**src/rtl/mem_pkg.sv**
```systemverilog
// Shared memory-bus definitions: responder FSM states and the default bus widths
// used by the controller, the address mux and the responder.
package mem_pkg;

  localparam int MEM_AWIDTH = 5;
  localparam int MEM_DWIDTH = 8;

  typedef enum logic [1:0] {
    IDLE,
    WAIT,
    RHOLD,
    WHOLD
  } state_t;

endpackage

```
**src/rtl/mem_array.sv**
```systemverilog
// 2^AWIDTH x DWIDTH storage: synchronous write port, combinational read port.
// Contents are deliberately not reset so written data survives a bus reset.
module mem_array #(
  parameter int AWIDTH = 5,
  parameter int DWIDTH = 8
) (
  input  logic              clk,
  input  logic              we,
  input  logic [AWIDTH-1:0] waddr,
  input  logic [DWIDTH-1:0] wdata,
  input  logic [AWIDTH-1:0] raddr,
  output logic [DWIDTH-1:0] rdata
);

  logic [DWIDTH-1:0] mem [2**AWIDTH];

  always_ff @(posedge clk) begin
    if (we) begin
      mem[waddr] <= wdata;
    end
  end

  assign rdata = mem[raddr];

endmodule

```
**src/rtl/mem_responder.sv**
```systemverilog
// Bus-side memory responder: one write per wr strobe, registered read data one edge after rd
// (plus WAIT_CYCLES wait states, with busy high, when MEM_WAIT_EN is defined); no backpressure.
module mem_responder
  import mem_pkg::*;
#(
  parameter int AWIDTH      = MEM_AWIDTH,
  parameter int DWIDTH      = MEM_DWIDTH,
  parameter int WAIT_CYCLES = 2
) (
  input  logic              clk,
  input  logic              rst_n,
  input  logic [AWIDTH-1:0] addr,
  input  logic              rd,
  input  logic              wr,
  input  logic [DWIDTH-1:0] data_in,
  output logic [DWIDTH-1:0] data_out,
  output logic              data_valid,
  output logic              busy,
  output logic              err
);

  state_t            state_q, state_d;
  logic [AWIDTH-1:0] addr_q, addr_d;
  logic [DWIDTH-1:0] data_out_q, data_out_d;
  logic              data_valid_q, data_valid_d;
  logic              busy_q, busy_d;
  logic              err_q, err_d;
  logic              mem_we;
  logic [AWIDTH-1:0] rd_addr;
  logic [DWIDTH-1:0] rd_data;

`ifdef MEM_WAIT_EN
  localparam bit USE_WAIT = (WAIT_CYCLES > 0);
  localparam int CW = (WAIT_CYCLES > 0) ? $clog2(WAIT_CYCLES + 1) : 1;
  localparam logic [CW-1:0] CNT_LOAD = CW'((WAIT_CYCLES > 0) ? WAIT_CYCLES - 1 : 0);
  logic [CW-1:0] cnt_q, cnt_d;
`else
  logic unused_wait;
  assign unused_wait = (WAIT_CYCLES != 0);
`endif

  // A new read samples the live bus address; wait states use the latched copy.
  assign rd_addr = (state_q == IDLE) ? addr : addr_q;

  mem_array #(
    .AWIDTH (AWIDTH),
    .DWIDTH (DWIDTH)
  ) u_mem_array (
    .clk   (clk),
    .we    (mem_we),
    .waddr (addr),
    .wdata (data_in),
    .raddr (rd_addr),
    .rdata (rd_data)
  );

  always_comb begin
    state_d      = state_q;
    addr_d       = addr_q;
    data_out_d   = data_out_q;
    data_valid_d = data_valid_q;
    busy_d       = busy_q;
    err_d        = err_q;
    mem_we       = 1'b0;
`ifdef MEM_WAIT_EN
    cnt_d        = cnt_q;
`endif
    case (state_q)
      IDLE: begin
        if (rd && wr) begin
          err_d = 1'b1;
        end else if (rd) begin
          addr_d = addr;
`ifdef MEM_WAIT_EN
          if (USE_WAIT) begin
            cnt_d   = CNT_LOAD;
            busy_d  = 1'b1;
            state_d = WAIT;
          end else begin
            data_out_d   = rd_data;
            data_valid_d = 1'b1;
            state_d      = RHOLD;
          end
`else
          data_out_d   = rd_data;
          data_valid_d = 1'b1;
          state_d      = RHOLD;
`endif
        end else if (wr) begin
          mem_we  = 1'b1;
          state_d = WHOLD;
        end
      end
`ifdef MEM_WAIT_EN
      WAIT: begin
        if (wr) begin
          err_d = 1'b1;
        end
        if (!rd) begin
          busy_d  = 1'b0;
          state_d = IDLE;
        end else if (cnt_q == '0) begin
          data_out_d   = rd_data;
          data_valid_d = 1'b1;
          busy_d       = 1'b0;
          state_d      = RHOLD;
        end else begin
          cnt_d = cnt_q - CW'(1);
        end
      end
`endif
      RHOLD: begin
        if (wr) begin
          err_d = 1'b1;
        end
        if (!rd) begin
          data_valid_d = 1'b0;
          state_d      = IDLE;
        end
      end
      WHOLD: begin
        if (rd) begin
          err_d = 1'b1;
        end
        if (!wr) begin
          state_d = IDLE;
        end
      end
      default: state_d = IDLE;
    endcase
  end

  always_ff @(posedge clk or negedge rst_n) begin
    if (!rst_n) begin
      state_q      <= IDLE;
      addr_q       <= '0;
      data_out_q   <= '0;
      data_valid_q <= 1'b0;
      busy_q       <= 1'b0;
      err_q        <= 1'b0;
    end else begin
      state_q      <= state_d;
      addr_q       <= addr_d;
      data_out_q   <= data_out_d;
      data_valid_q <= data_valid_d;
      busy_q       <= busy_d;
      err_q        <= err_d;
    end
  end

`ifdef MEM_WAIT_EN
  always_ff @(posedge clk or negedge rst_n) begin
    if (!rst_n) begin
      cnt_q <= '0;
    end else begin
      cnt_q <= cnt_d;
    end
  end
`endif

  assign data_out   = data_out_q;
  assign data_valid = data_valid_q;
  assign busy       = busy_q;
  assign err        = err_q;

endmodule

```
**config.mk**
```make
export PLATFORM = asap7
export DESIGN_NAME = mem_responder
export DESIGN_NICKNAME = d
export VERILOG_FILES = /design/src/rtl/mem_pkg.sv /design/src/rtl/mem_array.sv /design/src/rtl/mem_responder.sv
export SDC_FILE = /design/constraint.sdc
export NUM_CORES = 1
export LEC_CHECK = 0
export BUFFER_PORTS_ARGS = -buffer_cell BUFx2_ASAP7_75t_R
export CAP_MARGIN = 15
export CORE_MARGIN = 2.5
export CORE_UTILIZATION = 30
export CORNER = BC
export DETAILED_ROUTE_END_ITERATION = 8
export PLACE_DENSITY_LB_ADDON = 0.25
export SYNTH_ARGS = -nofsm -noshare
export SYNTH_HDL_FRONTEND = slang
export SYNTH_SLANG_ARGS = --single-unit
```
**constraint.sdc**
```tcl
# times in ps, capacitances in fF
create_clock -name clk -period 315 [get_ports clk]
set_clock_uncertainty 10 [all_clocks]
set_input_delay 15.75 -clock clk [delete_from_list [all_inputs] [get_ports clk]]
set_output_delay 15.75 -clock clk [all_outputs]
set_load 2 [all_outputs]
```
**asap7_excerpts/config.mk**
```make
# Some lines of asap7/config.mk
# A value set with ?= is a default, which the design's own settings replace.
export DONT_USE_CELLS          = *x1p*_ASAP7* *xp*_ASAP7*
export DONT_USE_CELLS          += SDF* ICG*
export IO_PLACER_H             ?= M4
export IO_PLACER_V             ?= M5
export PLACE_DENSITY ?= 0.60
export MIN_ROUTING_LAYER       ?= M2
export MIN_CLK_ROUTING_LAYER   ?= M4
export MAX_ROUTING_LAYER       ?= M7
```
**asap7_excerpts/tech.lef**
```lef
# Some lines of asap7/lef/asap7_tech_1x_201209.lef
LAYER M1
  TYPE ROUTING ;
  DIRECTION VERTICAL ;
  PITCH 0.036 ;
  WIDTH 0.018 ;
END M1
LAYER M2
  TYPE ROUTING ;
  DIRECTION HORIZONTAL ;
  WIDTH 0.018 ;
  PITCH 0.045 0.036 ;
END M2
LAYER M3
  TYPE ROUTING ;
  DIRECTION VERTICAL ;
  PITCH 0.036 ;
  WIDTH 0.018 ;
END M3
LAYER M4
  TYPE ROUTING ;
  DIRECTION HORIZONTAL ;
  PITCH 0.048 ;
  WIDTH 0.024 ;
END M4
LAYER M5
  TYPE ROUTING ;
  DIRECTION VERTICAL ;
  PITCH 0.048 ;
  WIDTH 0.024 ;
END M5
LAYER M6
  TYPE ROUTING ;
  DIRECTION HORIZONTAL ;
  PITCH 0.064 ;
  WIDTH 0.032 ;
END M6
LAYER M7
  TYPE ROUTING ;
  DIRECTION VERTICAL ;
  PITCH 0.064 ;
  WIDTH 0.032 ;
  TYPE ROUTING ;
  DIRECTION VERTICAL ;
END M7
# Some lines of asap7/lef/asap7sc7p5t_28_R_1x_220121a.lef
SITE asap7sc7p5t
  CLASS CORE ;
  SIZE 0.054 BY 0.270 ;
END asap7sc7p5t
```
**asap7_excerpts/setRC.tcl**
```tcl
# Some lines of asap7/setRC.tcl
# kohm/um and fF/um, for estimates until the routed wires are extracted.
set_layer_rc -layer M2 -resistance 4.62311E-02 -capacitance 1.84542E-01
set_layer_rc -layer M3 -resistance 3.63251E-02 -capacitance 1.53955E-01
set_layer_rc -layer M4 -resistance 2.03083E-02 -capacitance 1.89434E-01
set_layer_rc -layer M5 -resistance 1.93005E-02 -capacitance 1.71593E-01
set_layer_rc -layer M6 -resistance 1.18619E-02 -capacitance 1.76146E-01
set_layer_rc -layer M7 -resistance 1.25311E-02 -capacitance 1.47030E-01
set_wire_rc -signal -resistance 3.23151E-02 -capacitance 1.73323E-01
set_wire_rc -clock -resistance 5.13971E-02 -capacitance 1.44549E-01
```
**asap7_excerpts/cells.lib**
```liberty
/* An excerpt, not the whole library; the values are those that the flow read. It holds, for a
   selection of cell families, the type with the most total area after synthesis of the first run.
   Some cells of the worst setup path after synthesis of the first run are included. Delay tables
   are given for some arcs of that path, cut to the rows and columns near its slews and loads. Where
   several tables fit an arc's edges, the slowest sets its delay; tables that set no delay on this
   path are left out. The other tables are samples, cut to their first index points. All files have
   the units and conditions of the first. Other cells, attributes and tables are omitted. */
/* asap7/lib/NLDM/asap7sc7p5t_AO_RVT_FF_nldm_211120.lib.gz */
library (asap7sc7p5t_AO_RVT_FF_nldm_211120) {
  delay_model : table_lookup;
  capacitive_load_unit (1,ff);
  leakage_power_unit : "1pW";
  time_unit : "1ps";
  voltage_unit : "1V";
  nom_temperature : 0;
  nom_voltage : 0.77;
  operating_conditions (PVT_0P77V_0C) {
    process : 1;
    temperature : 0;
    voltage : 0.77;
  }
  lu_table_template (delay_template_7x7_x1) {
    variable_1 : input_net_transition;
    variable_2 : total_output_net_capacitance;
  }
  power_lut_template (power_template_7x7_x1) {
    variable_1 : input_transition_time;
    variable_2 : total_output_net_capacitance;
  }
  cell (AO21x1_ASAP7_75t_R) {
    area : 0.08748;
    leakage_power () {
      value : 82.0151;
    }
    pin (Y) {
      direction : output;
      function : "(A1 * A2) + (B)";
      timing () {
        related_pin : "A2";
        timing_sense : positive_unate;
        timing_type : combinational;
        cell_fall (delay_template_7x7_x1) {
          index_1 ("10, 20, 40, 80");
          index_2 ("0.72, 1.44");
          values ( \
            "14.8948, 17.0571", \
            "17.4909, 19.6835", \
            "21.1703, 23.4258", \
            "26.5069, 28.8672" \
          );
        }
      }
      internal_power () {
        related_pin : "B";
        when : "(!A1 * !A2)";
        rise_power (power_template_7x7_x1) {
          index_1 ("5, 10");
          index_2 ("0.72, 1.44, 2.88");
          values ( \
            "0.124563, 0.130423, 0.135505", \
            "0.118582, 0.123404, 0.128664" \
          );
        }
      }
    }
    pin (A1) {
      direction : input;
      capacitance : 0.620008;
    }
    pin (A2) {
      direction : input;
      capacitance : 0.634173;
    }
    pin (B) {
      direction : input;
      capacitance : 0.634463;
    }
  }
}
/* asap7/lib/NLDM/asap7sc7p5t_INVBUF_RVT_FF_nldm_220122.lib.gz */
library (asap7sc7p5t_INVBUF_RVT_FF_nldm_211120) {
  lu_table_template (delay_template_7x7_x1) {
    variable_1 : input_net_transition;
    variable_2 : total_output_net_capacitance;
  }
  cell (BUFx3_ASAP7_75t_R) {
    area : 0.08748;
    pin (Y) {
      direction : output;
      function : "A";
      timing () {
        related_pin : "A";
        timing_sense : positive_unate;
        timing_type : combinational;
        cell_rise (delay_template_7x7_x1) {
          index_1 ("10, 20, 40");
          index_2 ("5.76, 11.52");
          values ( \
            "17.6644, 22.9715", \
            "20.3944, 25.6585", \
            "24.0605, 29.4169" \
          );
        }
      }
    }
    pin (A) {
      direction : input;
      capacitance : 0.693513;
    }
  }
}
/* asap7/lib/NLDM/asap7sc7p5t_OA_RVT_FF_nldm_211120.lib.gz */
library (asap7sc7p5t_OA_RVT_FF_nldm_211120) {
  lu_table_template (delay_template_7x7_x1) {
    variable_1 : input_net_transition;
    variable_2 : total_output_net_capacitance;
  }
  cell (OA22x2_ASAP7_75t_R) {
    area : 0.1458;
    pin (Y) {
      direction : output;
      function : "(A1 * B1) + (A1 * B2) + (A2 * B1) + (A2 * B2)";
      timing () {
        related_pin : "B1";
        timing_sense : positive_unate;
        timing_type : combinational;
        when : "(A1 * A2 * !B2)";
        cell_fall (delay_template_7x7_x1) {
          index_1 ("5, 10");
          index_2 ("1.44, 2.88");
          values ( \
            "18.8804, 21.3939", \
            "20.0223, 22.5386" \
          );
        }
      }
    }
    pin (A1) {
      direction : input;
      capacitance : 0.610814;
    }
    pin (A2) {
      direction : input;
      capacitance : 0.649591;
    }
    pin (B1) {
      direction : input;
      capacitance : 0.563203;
    }
    pin (B2) {
      direction : input;
      capacitance : 0.618206;
    }
  }
}
/* asap7/lib/NLDM/asap7sc7p5t_SIMPLE_RVT_FF_nldm_211120.lib.gz */
library (asap7sc7p5t_SIMPLE_RVT_FF_nldm_250407) {
  cell (NOR2x1_ASAP7_75t_R) {
    area : 0.08748;
    cell_leakage_power : 45.8729;
    leakage_power () {
      value : 45.8729;
    }
    pin (Y) {
      direction : output;
      function : "(!A * !B)";
    }
    pin (A) {
      direction : input;
      capacitance : 1.08944;
    }
    pin (B) {
      direction : input;
      capacitance : 1.10419;
    }
  }
}
/* asap7/lib/NLDM/asap7sc7p5t_SEQ_RVT_FF_nldm_220123.lib */
library (asap7sc7p5t_SEQ_RVT_FF_nldm_220123) {
  lu_table_template (delay_template_7x7) {
    variable_1 : input_net_transition;
    variable_2 : total_output_net_capacitance;
  }
  power_lut_template (passive_power_template_7x1) {
    variable_1 : input_transition_time;
  }
  cell (DFFASRHQNx1_ASAP7_75t_R) {
    area : 0.37908;
    pin (QN) {
      direction : output;
      function : "IQN";
      timing () {
        related_pin : "CLK";
        timing_sense : non_unate;
        timing_type : rising_edge;
        cell_fall (delay_template_7x7) {
          index_1 ("5, 10");
          index_2 ("2.88, 5.76, 11.52");
          values ( \
            "46.7566, 56.3899, 71.9257", \
            "48.2945, 57.9249, 73.4601" \
          );
        }
      }
    }
    pin (CLK) {
      direction : input;
      capacitance : 0.503152;
    }
    pin (D) {
      direction : input;
      capacitance : 0.623429;
    }
    pin (RESETN) {
      direction : input;
      capacitance : 0.802909;
    }
    pin (SETN) {
      direction : input;
      capacitance : 1.16446;
    }
    ff (IQN,IQNN) {
      clear : "!SETN";
      clocked_on : "CLK";
      next_state : "!D";
      preset : "!RESETN";
    }
  }
  cell (DFFHQNx1_ASAP7_75t_R) {
    area : 0.2916;
    leakage_power () {
      value : 150.698;
    }
    pin (QN) {
      direction : output;
      function : "IQN";
    }
    pin (CLK) {
      direction : input;
      capacitance : 0.52201;
      internal_power () {
        when : "(!D * !QN)";
        fall_power (passive_power_template_7x1) {
          index_1 ("5, 10, 20");
          values ( \
            "0.729938, 0.724046, 0.718802" \
          );
        }
      }
    }
    pin (D) {
      direction : input;
      capacitance : 0.62135;
    }
    ff (IQN,IQNN) {
      clocked_on : "CLK";
      next_state : "!D";
    }
  }
}
```
# == After elaboration in Yosys (flattened, before gate mapping) ==
# Memories as Yosys holds them, arrays and structs flattened. A register that Yosys moved wholly into a read port is not among the register bits.
# Index checks and enable logic that the tools add are counted.
# Widths: inputs -> output; s select.
# op_classes
n_eq_ne,10
n_lt_le_gt_ge,0
n_reduce_logical,9
multipliers,0
n_addsub,0
shifts,0
n_bitwise,1
div_mod_pow,0
mux,20
# ops
operator,count
$ne 2x2->1 const B,6
$reduce_and 4->1,3
$mux 1,11
$mux 2,5
$pmux 2 s3,1
$mux 5,1
$eq 2x2->1 const B,2
$ne 3x3->1 const B,1
$pmux 1 s3,1
$reduce_and 3->1,1
$reduce_bool 3->1,1
$logic_not 2->1,1
$ne 2x1->1 const B,1
$pmux 1 s2,1
$reduce_bool 2->1,1
$logic_and 1x1->1,1
$logic_not 1->1,1
$not 1->1,1
# word_totals
wordCells,45
ff_bits,9
memories,1
mem_bits_rw,256
latch_bits,0
romBits,0
# memory_table
memory,words,word_bits,read_ports,rd_ports_with_merged_regs,wr,line,rtl
u_mem_array.mem,32,8,1,1,1,mem_array.sv:15,logic [DWIDTH-1:0] mem [2**AWIDTH];

# == Logic depth before layout (Yosys ltp) ==
# Gate-level depths: netlist of the first run.
# depth
word_depth,6
depth_mapped,10
depth_no_buf,6

# == By module ==
# From an unflattened synthesis of the first run, not the netlist that was laid out.
# unflattened
hier_cells,1495
hier_area_um2,187.586
# by_module_without_submodules
mod,area_per_inst_um2,seq_area_each_um2,n_inst,cells_per_inst
mem_array,174.537,74.650,1,1399
mem_responder,13.049,6.444,1,96

# == Worst setup path after synthesis of the first run ==
# No wires, ideal clock.
# synth_timing
kind,reg2reg
from,reg state_q[1]
to,reg data_out_q[2] (netlist: data_out[2]) (read register of u_mem_array.mem)
setup_ps,15.5
arrival_time_ps,216.8
required_ps,289.5
stages_incl_launch_ff,11
path_slack_ps,72.7
path_buffers,4
path_cell_list,DFFASRHQNx1 > BUFx6f > NAND3x1 > BUFx3 > NAND2x1 > BUFx3 > BUFx2 > AO21x1 > OA22x2 > AO31x2 > AOI221x1
# synth_via
elab_chain_cells,2
word_cells_on_any_way,3
cone_classes,1 x mux; 2 x reduce/logical
# synth_lines
item,line,rtl
from (decl),mem_responder.sv:22,"state_t state_q, state_d;"
from (signal assigned),mem_responder.sv:142,state_q <= state_d;
$logic_not 2->1 (*),"mem_responder.sv:43, mem_responder.sv:68",
$reduce_and 3->1 (no line) / $mux 5 (equally long branches),n/a,
to (decl),mem_responder.sv:24,"logic [DWIDTH-1:0] data_out_q, data_out_d;"
# Every way passes the cells marked *; elsewhere a longest branch is shown, timed or not.
# A chain may end at the register's enable or synchronous reset.

# == Final worst setup path of the first run ==
# layout_timing
from,reg state_q[1]
to,reg data_out_q[3] (netlist: data_out[3]) (read register of u_mem_array.mem)
# The elaborated chain is that of the path after synthesis.

# == The excerpt's cells in the synthesized netlist of the first run ==
# synth_cell_usage
cell_type,count,total_area_um2
DFFHQNx1,256,74.650
AO21x1,309,27.031
NOR2x1,263,23.007
DFFASRHQNx1,16,6.065
BUFx3,20,1.750
OA22x2,8,1.166
other types (27),573,55.739
total,1445,189.409

# == Worst setup path after synthesis of the first run, arc by arc ==
# No wires, ideal clock.
# synth_launch
kind,reg2reg
launch_clk_at_ps,0.0
# synth_arcs
cell_type,pins,edge_in_out,in_slew_ps,fanout,load_cap_fF,cell_delay_ps
DFFASRHQNx1,CLK->QN,rise->fall,0.0,4,3.70,48.0
BUFx6f,A->Y,fall->fall,30.7,10,9.47,22.3
NAND3x1,A->Y,fall->rise,12.2,3,1.85,12.7
BUFx3,A->Y,rise->rise,20.6,10,6.57,21.3
NAND2x1,B->Y,rise->fall,16.5,2,1.27,8.8
BUFx3,A->Y,fall->fall,11.2,10,6.11,18.8
BUFx2,A->Y,fall->fall,13.4,10,7.25,23.9
AO21x1,A2->Y,fall->fall,20.9,1,0.56,17.2
OA22x2,B1->Y,fall->fall,6.7,1,1.15,18.8
AO31x2,A3->Y,fall->fall,8.0,1,0.93,14.9
AOI221x1,A2->Y,fall->rise,5.8,1,0.62,10.4
# synth_path_end
arrival_time_ps,216.8
required_ps,289.5
path_slack_ps,72.7

==> impl_metrics.yaml, run 1 <==
route:
  drtAntennaViolNets: 0
  first_iter_violations: 319
  routedLengthm2_um: 2160
  wl_m3_um: 2170
  wl_m4_um: 280
  routed_len_inst_um: 2.88
  dr_total_vias: 13100
  post_drt_via_cell_ratio: 8.04
  drtPass1Iterations: 4
  totalWireLength_um: 4680
  drt_drc_violations_left: 0
flow_run:
  cap_viol_max_count: 0
power_and_ir_drop:
  vdd.ir_drop.worst_mv: 6.80
  power-per-cell-area_mw_per_mm2: 25200
  power_leakage_nw: 124
final_layout:
  n_antenna_cell: 0
  commonest_cells_after_routing_fill_and_taps_aside: "308 x AO21x1, 263 x NOR2x1, 256 x DFFHQNx1, 135 x AND3x1, 76 x OA21x2"
  area_growth_pct: 4.71
  final_layout_size_suffix_gt1_frac: 0.198
  final-instance-count-excl-fill: 1624
  nNetsFinal: 1449
  cell_area_after_layout_um2: 198
  commonest_non_fill_non_tap_cell_in_the_layout: "AO21x1"
critical_path:
  largest_driver_fanout_on_the_critical_path: 30
  timing.critical_path.arrival_ps: 340
  crit_type: "reg -> reg"
  worstPathRequired_ps: 355
  timing.critical_path.to_type: "flop"
  cp-start-kind: "flop"
clock_tree:
  h-tree-depth: 1
  post_cts.resized_instances: 0
  clk_transition_reported_paths_ps: 14
  clock_tree.buffer_depth: 3
  clk_root_buffer_cell: "BUFx8"
  clock_sinks: 272
  clock_insertion_delay_at_the_later_pin_of_the_skew_report_ps: 65
  cts_tree: "built"
  cts_inserted_buffers: 16
grt:
  grt_max_degree: 39
  via_count_of_the_first_global_routing_pass: 11100
  globalRouteOverflowTotal: 0
  grt_first_pass_wirelength_um: 6850
  grt_use_total: 0.0597
floorplan:
  num_rows: 92
  die_area_um2: 908
  fp.dieH_um: 30.1
  initial_utilization: 0.304
  core_region_area_um2: 622
  floorplan.io_pins: 28
  die_width_um: 30.1
sta:
  max_slew.worst_pin.slew_ps: 140
  maxClockFrequency_ghz: 3.33
  grt_setup_unrepaired: "no"
  setup_tns_ps: 0
  max_transition_margin: 0.564
  report.final.setup_viol: 0
  drv_slew: 0
  final_min_period_over_clock_period: 0.953
  final_critical_path_time_including_i_o_delays_and_setup_ps: 300
  finalHoldViolations: 0
logic_synthesis:
  gate_count_after_technology_mapping: 1445
  ys_types: 33
  synth_warnings: 1
  share_of_synthesized_registers_carrying_an_async_set_or_reset: 0.0588
  ys_ff_latch: 272
  syn_area_um2: 189
  synth_seq_area_share: 0.426
  synth.avg_cell_area_um2: 0.131
  synthFlopType: "DFFHQNx1"
placement:
  place.detailed.instances: 1563
  placed_cell_area_um2: 190
  dp.final_hpwl_um: 2930
  gp_congestion: 0.546
  place.port_buffers: 26
min_path:
  hp-class: "in -> reg"
outcome:
  run_status: "finished, final reports clean"
==> flip-flops by register name, indices dropped and copies added, names as in the netlist <==
name	cells
addr_q	4
state_q	2
u_mem_array.mem	256
err	1
data_valid	1
data_out	8
==> repair_timing <==
| action | CTS | global route |
|---|---|---|
| endpoints found under the hold margin | 70 | 4 |
| setup buffers | 0 | 0 |
| hold buffers | 32 | 3 |
==> worst max-delay path, stage by stage (launching register included) <==
cell and delay, ps:
DFFASRHQNx1 53, BUFx3 29, AOI21x1 27, BUFx3 34, OA21x2 26, OR3x1 22, AO33x2 31, AO31x2 19
AOI221x1 12
==> cell type report <==
| class | count | area, um^2 |
|---|---|---|
| Clock buffer | 26 | 6.12 |
| Fill cell | 2779 | 424 |
| Tie cell | 17 | 0.744 |
| Sequential cell | 272 | 80.7 |
| Multi-Input combinational cell | 1015 | 96.8 |
| Timing Repair Buffer | 90 | 7.68 |
| Inverter | 20 | 0.875 |
| Tap cell | 184 | 5.37 |
==> power breakdown <==
group / internal (mW) / total (mW) / switching (mW)
Combinational: 0.968 / 1.94 / 0.976
Sequential: 1.82 / 2.05 / 0.232
Clock: 0.530 / 0.992 / 0.462
==> path summary, 6_finish.rpt <==
check | to | depth (start not counted) | startpoint | slack (ps)
worst max-delay path | data_out[3]$_DFFE_PN0P_ | 8 | state_q[1]$_DFFE_PN0P_ | 15
worst min-delay path | u_mem_array.mem[30][0]$_DFFE_PP_ | 3 | data_in[0] | 3
worst max register to register | data_out[3]$_DFFE_PN0P_ | 8 | state_q[1]$_DFFE_PN0P_ | 15
worst min register to register | u_mem_array.mem[12][6]$_DFFE_PP_ | 2 | u_mem_array.mem[12][6]$_DFFE_PP_ | 39
max in group asynchronous | addr_q[0]$_DFFE_PN0P_ | 6 | rst_n | 273
min in group asynchronous | data_out[0]$_DFFE_PN0P_ | 6 | rst_n | 5
==> metal layers <==
metal  vias up  track usage  share of wire
M1        4961            -              -
M2        7437        0.158           0.46
M3         611        0.116           0.46
M4          43      0.00739          0.060
M5           0      0.00728          0.016
M6           0            0              0
M7           -            0              0
==> metrics by stage <==
| stage | hold WS, ps | setup slack (ps) | power [mW] | utilization |
|---|---|---|---|---|
| floorplan | -11.2 | 72.7 | 3.76 | - |
| global placement | 16.7 | 28.5 | 4.01 | 0.305 |
| detailed placement | 15.7 | 26.9 | 4.01 | 0.305 |
| CTS | 0.0519 | 23.2 | 5.00 | 0.318 |
| global route | 2.56 | 4.97 | 5.13 | 0.319 |
| finish | 3.49 | 14.9 | 4.99 | 0.319 |
==> Yosys cell counts, drive strengths merged, types with 20 or more instances <==
| library cell | number | area, um^2 |
|---|---|---|
| DFFHQN | 256 | 74.6 |
| AND2 | 35 | 3.18 |
| AND3 | 135 | 11.8 |
| AOI21 | 26 | 3.03 |
| BUF | 136 | 11.1 |
| OA21 | 76 | 7.76 |
| NOR2 | 271 | 24.2 |
| OR3 | 67 | 5.89 |
| INV | 20 | 0.875 |
| AO21 | 309 | 27.0 |
==> kinds of logic after synthesis <==
group | synth area share
AO/OA/AOI/OAI | 0.261
buffers and inverters | 0.0633
flip-flops | 0.426
other | 0.000462
AND/OR/NAND/NOR | 0.249
Note: power is estimated with default switching activity, not from simulation.
==> run 2: changes to the inputs <==
--- a/config.mk
+++ b/config.mk
@@ -11,6 +11,7 @@
 export CORE_UTILIZATION = 30
 export CORNER = BC
 export DETAILED_ROUTE_END_ITERATION = 8
+export GPL_TIMING_DRIVEN = 0
 export PLACE_DENSITY_LB_ADDON = 0.25
 export SYNTH_ARGS = -nofsm -noshare
 export SYNTH_HDL_FRONTEND = slang
==> run 2 against run 1 <==
Via count rose by 8.2%. Core utilization rose by 1.6 points. Critical path depth rose by 2. Non-clock buffer count rose by 138. Combinational power rose by 7%. Worst setup slack improved by 5.8 ps. Largest cell class unchanged. Largest power group is now combinational logic.
==> impl_metrics.yaml, run 2 (synthesis gave the netlist of run 1 again) <==
outcome:
  run_status: "finished, final reports clean"
floorplan:
  num_rows: 92
  core_region_area_um2: 622
  die_area_um2: 908
  floorplan.io_pins: 28
  fp.dieH_um: 30.1
  initial_utilization: 0.304
  die_width_um: 30.1
placement:
  dp.final_hpwl_um: 3890
  place.detailed.instances: 1669
  gp_congestion: 0.576
  place.port_buffers: 25
  place_worst_setup_slack_ps: 32.8
grt:
  globalRouteOverflowTotal: 0
  grt_max_degree: 24
  grt_use_total: 0.0706
  via_count_of_the_first_global_routing_pass: 11900
  grt_first_pass_wirelength_um: 7750
final_layout:
  filler_cell_count: 2851
  final-instance-count-excl-fill: 1763
  area_taken_by_flip_flops_and_latches_um2: 80.7
  area_growth_pct: 9.97
  commonest_cells_after_routing_fill_and_taps_aside: "309 x AO21x1, 263 x NOR2x1, 256 x DFFHQNx1, 194 x BUFx2, 135 x AND3x1"
  n_antenna_cell: 0
  largest_register_ff_count: 256
  commonest_non_fill_non_tap_cell_in_the_layout: "AO21x1"
  final_layout_size_suffix_gt1_frac: 0.267
  largest_register: "u_mem_array.mem"
  area_of_combinational_cells_with_multiple_inputs_um2: 96.6
  nNetsFinal: 1587
route:
  totalWireLength_um: 5530
  routed_len_inst_um: 3.14
  drt_drc_violations_left: 0
  dr_total_vias: 14100
  drtPass1Iterations: 4
  first_iter_violations: 294
  post_drt_via_cell_ratio: 8.01
  drtAntennaViolNets: 0
critical_path:
  crit_top_cell: "BUFx3"
  max_stage_delay_ps: 54
  r2r.worst_path.cells: 10
  timing.critical_path.arrival_ps: 332
  largest_driver_fanout_on_the_critical_path: 10
  timing.critical_path.to_type: "flop"
  crit_type: "reg -> reg"
  critical_path_buf_inv_count: 4
  crit_path_cell_trace: "BUFx6f, NAND3x1, BUFx3, NAND2x1, BUFx3, BUFx2, AO21x1, OA22x2, AO31x2, AOI221x1"
  cp-start-kind: "flop"
  worstPathRequired_ps: 353
  timing.critical_path.depth: 10
  critical_path.top_delay_family: "buffers and inverters"
  critical_path.slowest_cell: "DFFASRHQNx1"
power_and_ir_drop:
  power_leakage_nw: 132
  power-per-cell-area_mw_per_mm2: 24600
  vdd.ir_drop.worst_mv: 6.38
clock_tree:
  clock_sinks: 272
  clock_tree.buffer_depth: 3
  cts_inserted_buffers: 16
  post_cts.resized_instances: 0
  h-tree-depth: 1
  clk_transition_reported_paths_ps: 13
  clk_root_buffer_cell: "BUFx8"
  cts_tree: "built"
  clock_insertion_delay_at_the_later_pin_of_the_skew_report_ps: 66
  cts_setup_buffers: 0
  cts-hold-fix-buffers: 67
sta:
  maxClockFrequency_ghz: 3.40
  max_transition_margin: 0.760
  finalHoldViolations: 0
  max_slew.worst_pin.slew_ps: 76.7
  setup_tns_ps: 0
  final_critical_path_time_including_i_o_delays_and_setup_ps: 294
  grt_setup_unrepaired: "no"
  whs_ps: 2.61
  setup_ws_ps: 20.6
  report.final.setup_viol: 0
  final_min_period_over_clock_period: 0.934
  drv_slew: 0
flow_run:
  cap_viol_max_count: 0
min_path:
  hp-class: "in -> async"
==> run 2: changes by cell type in the layout (fill, tap and decap cells not counted), moves of 3 or more <==
cell and change:
BUFx6f -10, BUFx4f +16, BUFx3 +3, BUFx2 +127
==> run 2: layout make-up <==
| cell class | count | area share |
|---|---|---|
| Clock inverter | 1 | 0.000350 |
| Buffer | 136 | 0.0533 |
| Inverter | 20 | 0.00420 |
| Tie cell | 17 | 0.00357 |
| Tap cell | 184 | 0.0258 |
| Clock buffer | 26 | 0.0292 |
| Multi-Input combinational cell | 1015 | 0.464 |
| Timing Repair Buffer | 92 | 0.0322 |
| Sequential cell | 272 | 0.388 |
==> run 2: routing by layer <==
layer,GRT usage,vias up,wire length [um]
M1,-,5238,-
M2,0.182,8084,2460
M3,0.136,739,2560
M4,0.0129,64,421
M5,0.0106,0,102
M6,0,0,0
M7,0,-,0
==> run 2: power by group <==
part,internal [mW],switching [mW]
sequential,1.82,0.231
clock,0.525,0.468
combinational,1.02,1.06
total,3.37,1.76
==> run 2: metrics by stage <==
step / total power [mW] / utilization / instance area, um^2
finish: 5.13 / 0.335 / 208
global route: 5.26 / 0.335 / 208
CTS: 5.12 / 0.335 / 208
detailed placement: 4.13 / 0.317 / 197
global placement: 4.12 / 0.317 / 197
floorplan: 3.76 / - / 190
==> run 2: final timing paths <==
check / startpoint / endpoint / slack (ps)
worst max-delay path: state_q[1]$_DFFE_PN0P_ / data_out[1]$_DFFE_PN0P_ / 21
worst min-delay path: rst_n / data_valid$_DFFE_PN0P_ / 3
worst max register to register: state_q[1]$_DFFE_PN0P_ / data_out[1]$_DFFE_PN0P_ / 21
worst min register to register: u_mem_array.mem[2][5]$_DFFE_PP_ / u_mem_array.mem[2][5]$_DFFE_PP_ / 39
max in group asynchronous: rst_n / data_out[0]$_DFFE_PN0P_ / 271
min in group clk: data_in[1] / u_mem_array.mem[16][1]$_DFFE_PP_ / 6
==> run 2: worst min-delay path: cells and delay by family <==
kind / cells / cell delay, ps
buffers and inverters: 6 / 83
==> run 3: changes to the inputs <==
--- a/config.mk
+++ b/config.mk
@@ -13,6 +13,7 @@
 export DETAILED_ROUTE_END_ITERATION = 8
 export GPL_TIMING_DRIVEN = 0
 export PLACE_DENSITY_LB_ADDON = 0.25
+export RECOVER_POWER = 25
 export SYNTH_ARGS = -nofsm -noshare
 export SYNTH_HDL_FRONTEND = slang
 export SYNTH_SLANG_ARGS = --single-unit
==> run 3 against run 2 <==
Core utilization is 0.052 points lower. Sequential share of layout area is 0.060 points higher. First-iteration DRC count rose by 1.4%. Final area decreased by 0.15%. Register-to-register slack lost 3 ps. Via count is essentially flat. Sequential power barely moved. Largest power group unchanged. Highest routed layer unchanged.
==> impl_metrics.yaml, run 3 (synthesis gave the netlist of run 1 again) <==
clock_tree:
  post_cts.resized_instances: 0
  cts_inserted_buffers: 16
  clock_insertion_delay_at_the_later_pin_of_the_skew_report_ps: 66
  clk_transition_reported_paths_ps: 12
  clk_root_buffer_cell: "BUFx8"
  cts_setup_buffers: 0
  h-tree-depth: 1
  cts_tree: "built"
  clock_sinks: 272
  clock_tree.buffer_depth: 3
final_layout:
  final-instance-count-excl-fill: 1763
  final_layout_size_suffix_gt1_frac: 0.267
  commonest_non_fill_non_tap_cell_in_the_layout: "AO21x1"
  area_growth_pct: 9.80
  n_antenna_cell: 0
  cell_area_after_layout_um2: 208
  largest_register: "u_mem_array.mem"
  final_cell_utilization_of_the_core: 0.334
  nNetsFinal: 1587
  commonest_cells_after_routing_fill_and_taps_aside: "309 x AO21x1, 263 x NOR2x1, 256 x DFFHQNx1, 196 x BUFx2, 135 x AND3x1"
  largest_register_ff_count: 256
critical_path:
  max_stage_delay_ps: 39
  worstReg2RegStart: "state_q[0]$_DFFE_PN0P_"
  r2r.worst_path.cells: 9
  critical_path_buf_inv_count: 3
  worstReg2RegEnd: "data_out[1]$_DFFE_PN0P_"
  crit_top_cell: "BUFx2"
  crit_type: "reg -> reg"
  largest_driver_fanout_on_the_critical_path: 10
  r2r_setup_slack_ps: 17
  crit_path_cell_trace: "BUFx2, BUFx2, NAND2x1, OA21x2, NOR2x1, BUFx2, AO33x2, AO21x1, AOI221x1"
  worstPathRequired_ps: 355
  timing.critical_path.arrival_ps: 337
  cp-start-kind: "flop"
  critical_path.slowest_cell: "AO33x2"
  critical_path.top_delay_family: "compound AO/OA/AOI/OAI gates"
  timing.critical_path.to_type: "flop"
floorplan:
  initial_utilization: 0.304
  die_width_um: 30.1
  num_rows: 92
  die_area_um2: 908
  floorplan.io_pins: 28
  core_region_area_um2: 622
  fp.dieH_um: 30.1
power_and_ir_drop:
  vdd.ir_drop.worst_mv: 6.38
  power_leakage_nw: 131
  power-per-cell-area_mw_per_mm2: 24600
  p_total_mw: 5.12
sta:
  finalHoldViolations: 0
  whs_ps: 2.66
  max_transition_margin: 0.758
  maxClockFrequency_ghz: 3.36
  final_critical_path_time_including_i_o_delays_and_setup_ps: 298
  setup_tns_ps: 0
  final_min_period_over_clock_period: 0.945
  drv_slew: 0
  grt_setup_unrepaired: "no"
  max_slew.worst_pin.slew_ps: 77.3
  setup_ws_ps: 17.2
  report.final.setup_viol: 0
route:
  totalWireLength_um: 5530
  routedLengthm2_um: 2450
  first_iter_violations: 298
  drt_drc_violations_left: 0
  drtAntennaViolNets: 0
  drtPass1Iterations: 4
  dr_total_vias: 14100
  wl_m3_um: 2560
  wl_m4_um: 417
  routed_len_inst_um: 3.14
  post_drt_via_cell_ratio: 8.01
outcome:
  run_status: "finished, final reports clean"
placement:
  placed_cell_area_um2: 197
  dp.final_hpwl_um: 3890
  gp_congestion: 0.576
  place.port_buffers: 25
  place.detailed.instances: 1669
  place_worst_setup_slack_ps: 32.8
flow_run:
  cap_viol_max_count: 0
min_path:
  hp-class: "in -> async"
grt:
  grt_first_pass_wirelength_um: 7750
  grt_use_total: 0.0706
  grt_max_degree: 24
  globalRouteOverflowTotal: 0
  via_count_of_the_first_global_routing_pass: 11900
run 3: cell types whose count changed in the layout (fill, tap and decap cells not counted):
cell	change
BUFx2	+2
AND2x2	+1
AND2x4	-1
BUFx6f	-1
BUFx12f	-1
run 3: cell type report:
type / instances / area, um^2
Timing Repair Buffer: 92 / 6.71
Sequential cell: 272 / 80.7
Clock buffer: 26 / 6.08
Inverter: 20 / 0.875
Tap cell: 184 / 5.37
Fill cell: 2853 / 414
Tie cell: 17 / 0.744
Multi-Input combinational cell: 1015 / 96.6
Buffer: 136 / 10.8
Clock inverter: 1 / 0.0729
run 3: metal layers:
layer  global-route usage  share of wire  up-vias
M6                      0              0        0
M1                      -              -     5238
M4                 0.0129          0.075       62
M3                  0.136           0.46      747
M7                      0              0        -
M2                  0.182           0.44     8070
M5                 0.0106          0.018        0
run 3: what timing repair did:
action                                  4_1_cts  5_1_grt
hold buffers                                 67        0
endpoints found under the hold margin       288        0
endpoints found under the setup margin        0        0
run 3: how the worst max path moves through the flow:
stage	from	endpoint	slack, ps	cells after the start
final	state_q[0]$_DFFE_PN0P_	data_out[1]$_DFFE_PN0P_	17	9
after global routing	state_q[0]$_DFFE_PN0P_	data_out[0]$_DFFE_PN0P_	9	9
after CTS	state_q[1]$_DFFE_PN0P_	data_out[1]$_DFFE_PN0P_	26	10
after detailed placement	state_q[1]$_DFFE_PN0P_	data_out[1]$_DFFE_PN0P_	33	10
after global placement	state_q[1]$_DFFE_PN0P_	data_out[1]$_DFFE_PN0P_	33	10
after floorplan	state_q[1]$_DFFE_PN0P_	data_out[2]$_DFFE_PN0P_	73	10
run 3: worst min-delay path: stages:
cell and delay [ps]:
BUFx2 10, BUFx2 11, BUFx2 11, BUFx2 11, BUFx2 12, BUFx2 27
run 3: power breakdown:
part	internal (mW)	total [mW]	switching (mW)	leakage, nW
combinational	1.02	2.08	1.06	89.1
clock	0.525	0.992	0.468	5.90
sequential	1.82	2.05	0.231	36.1
total	3.36	5.12	1.76	131
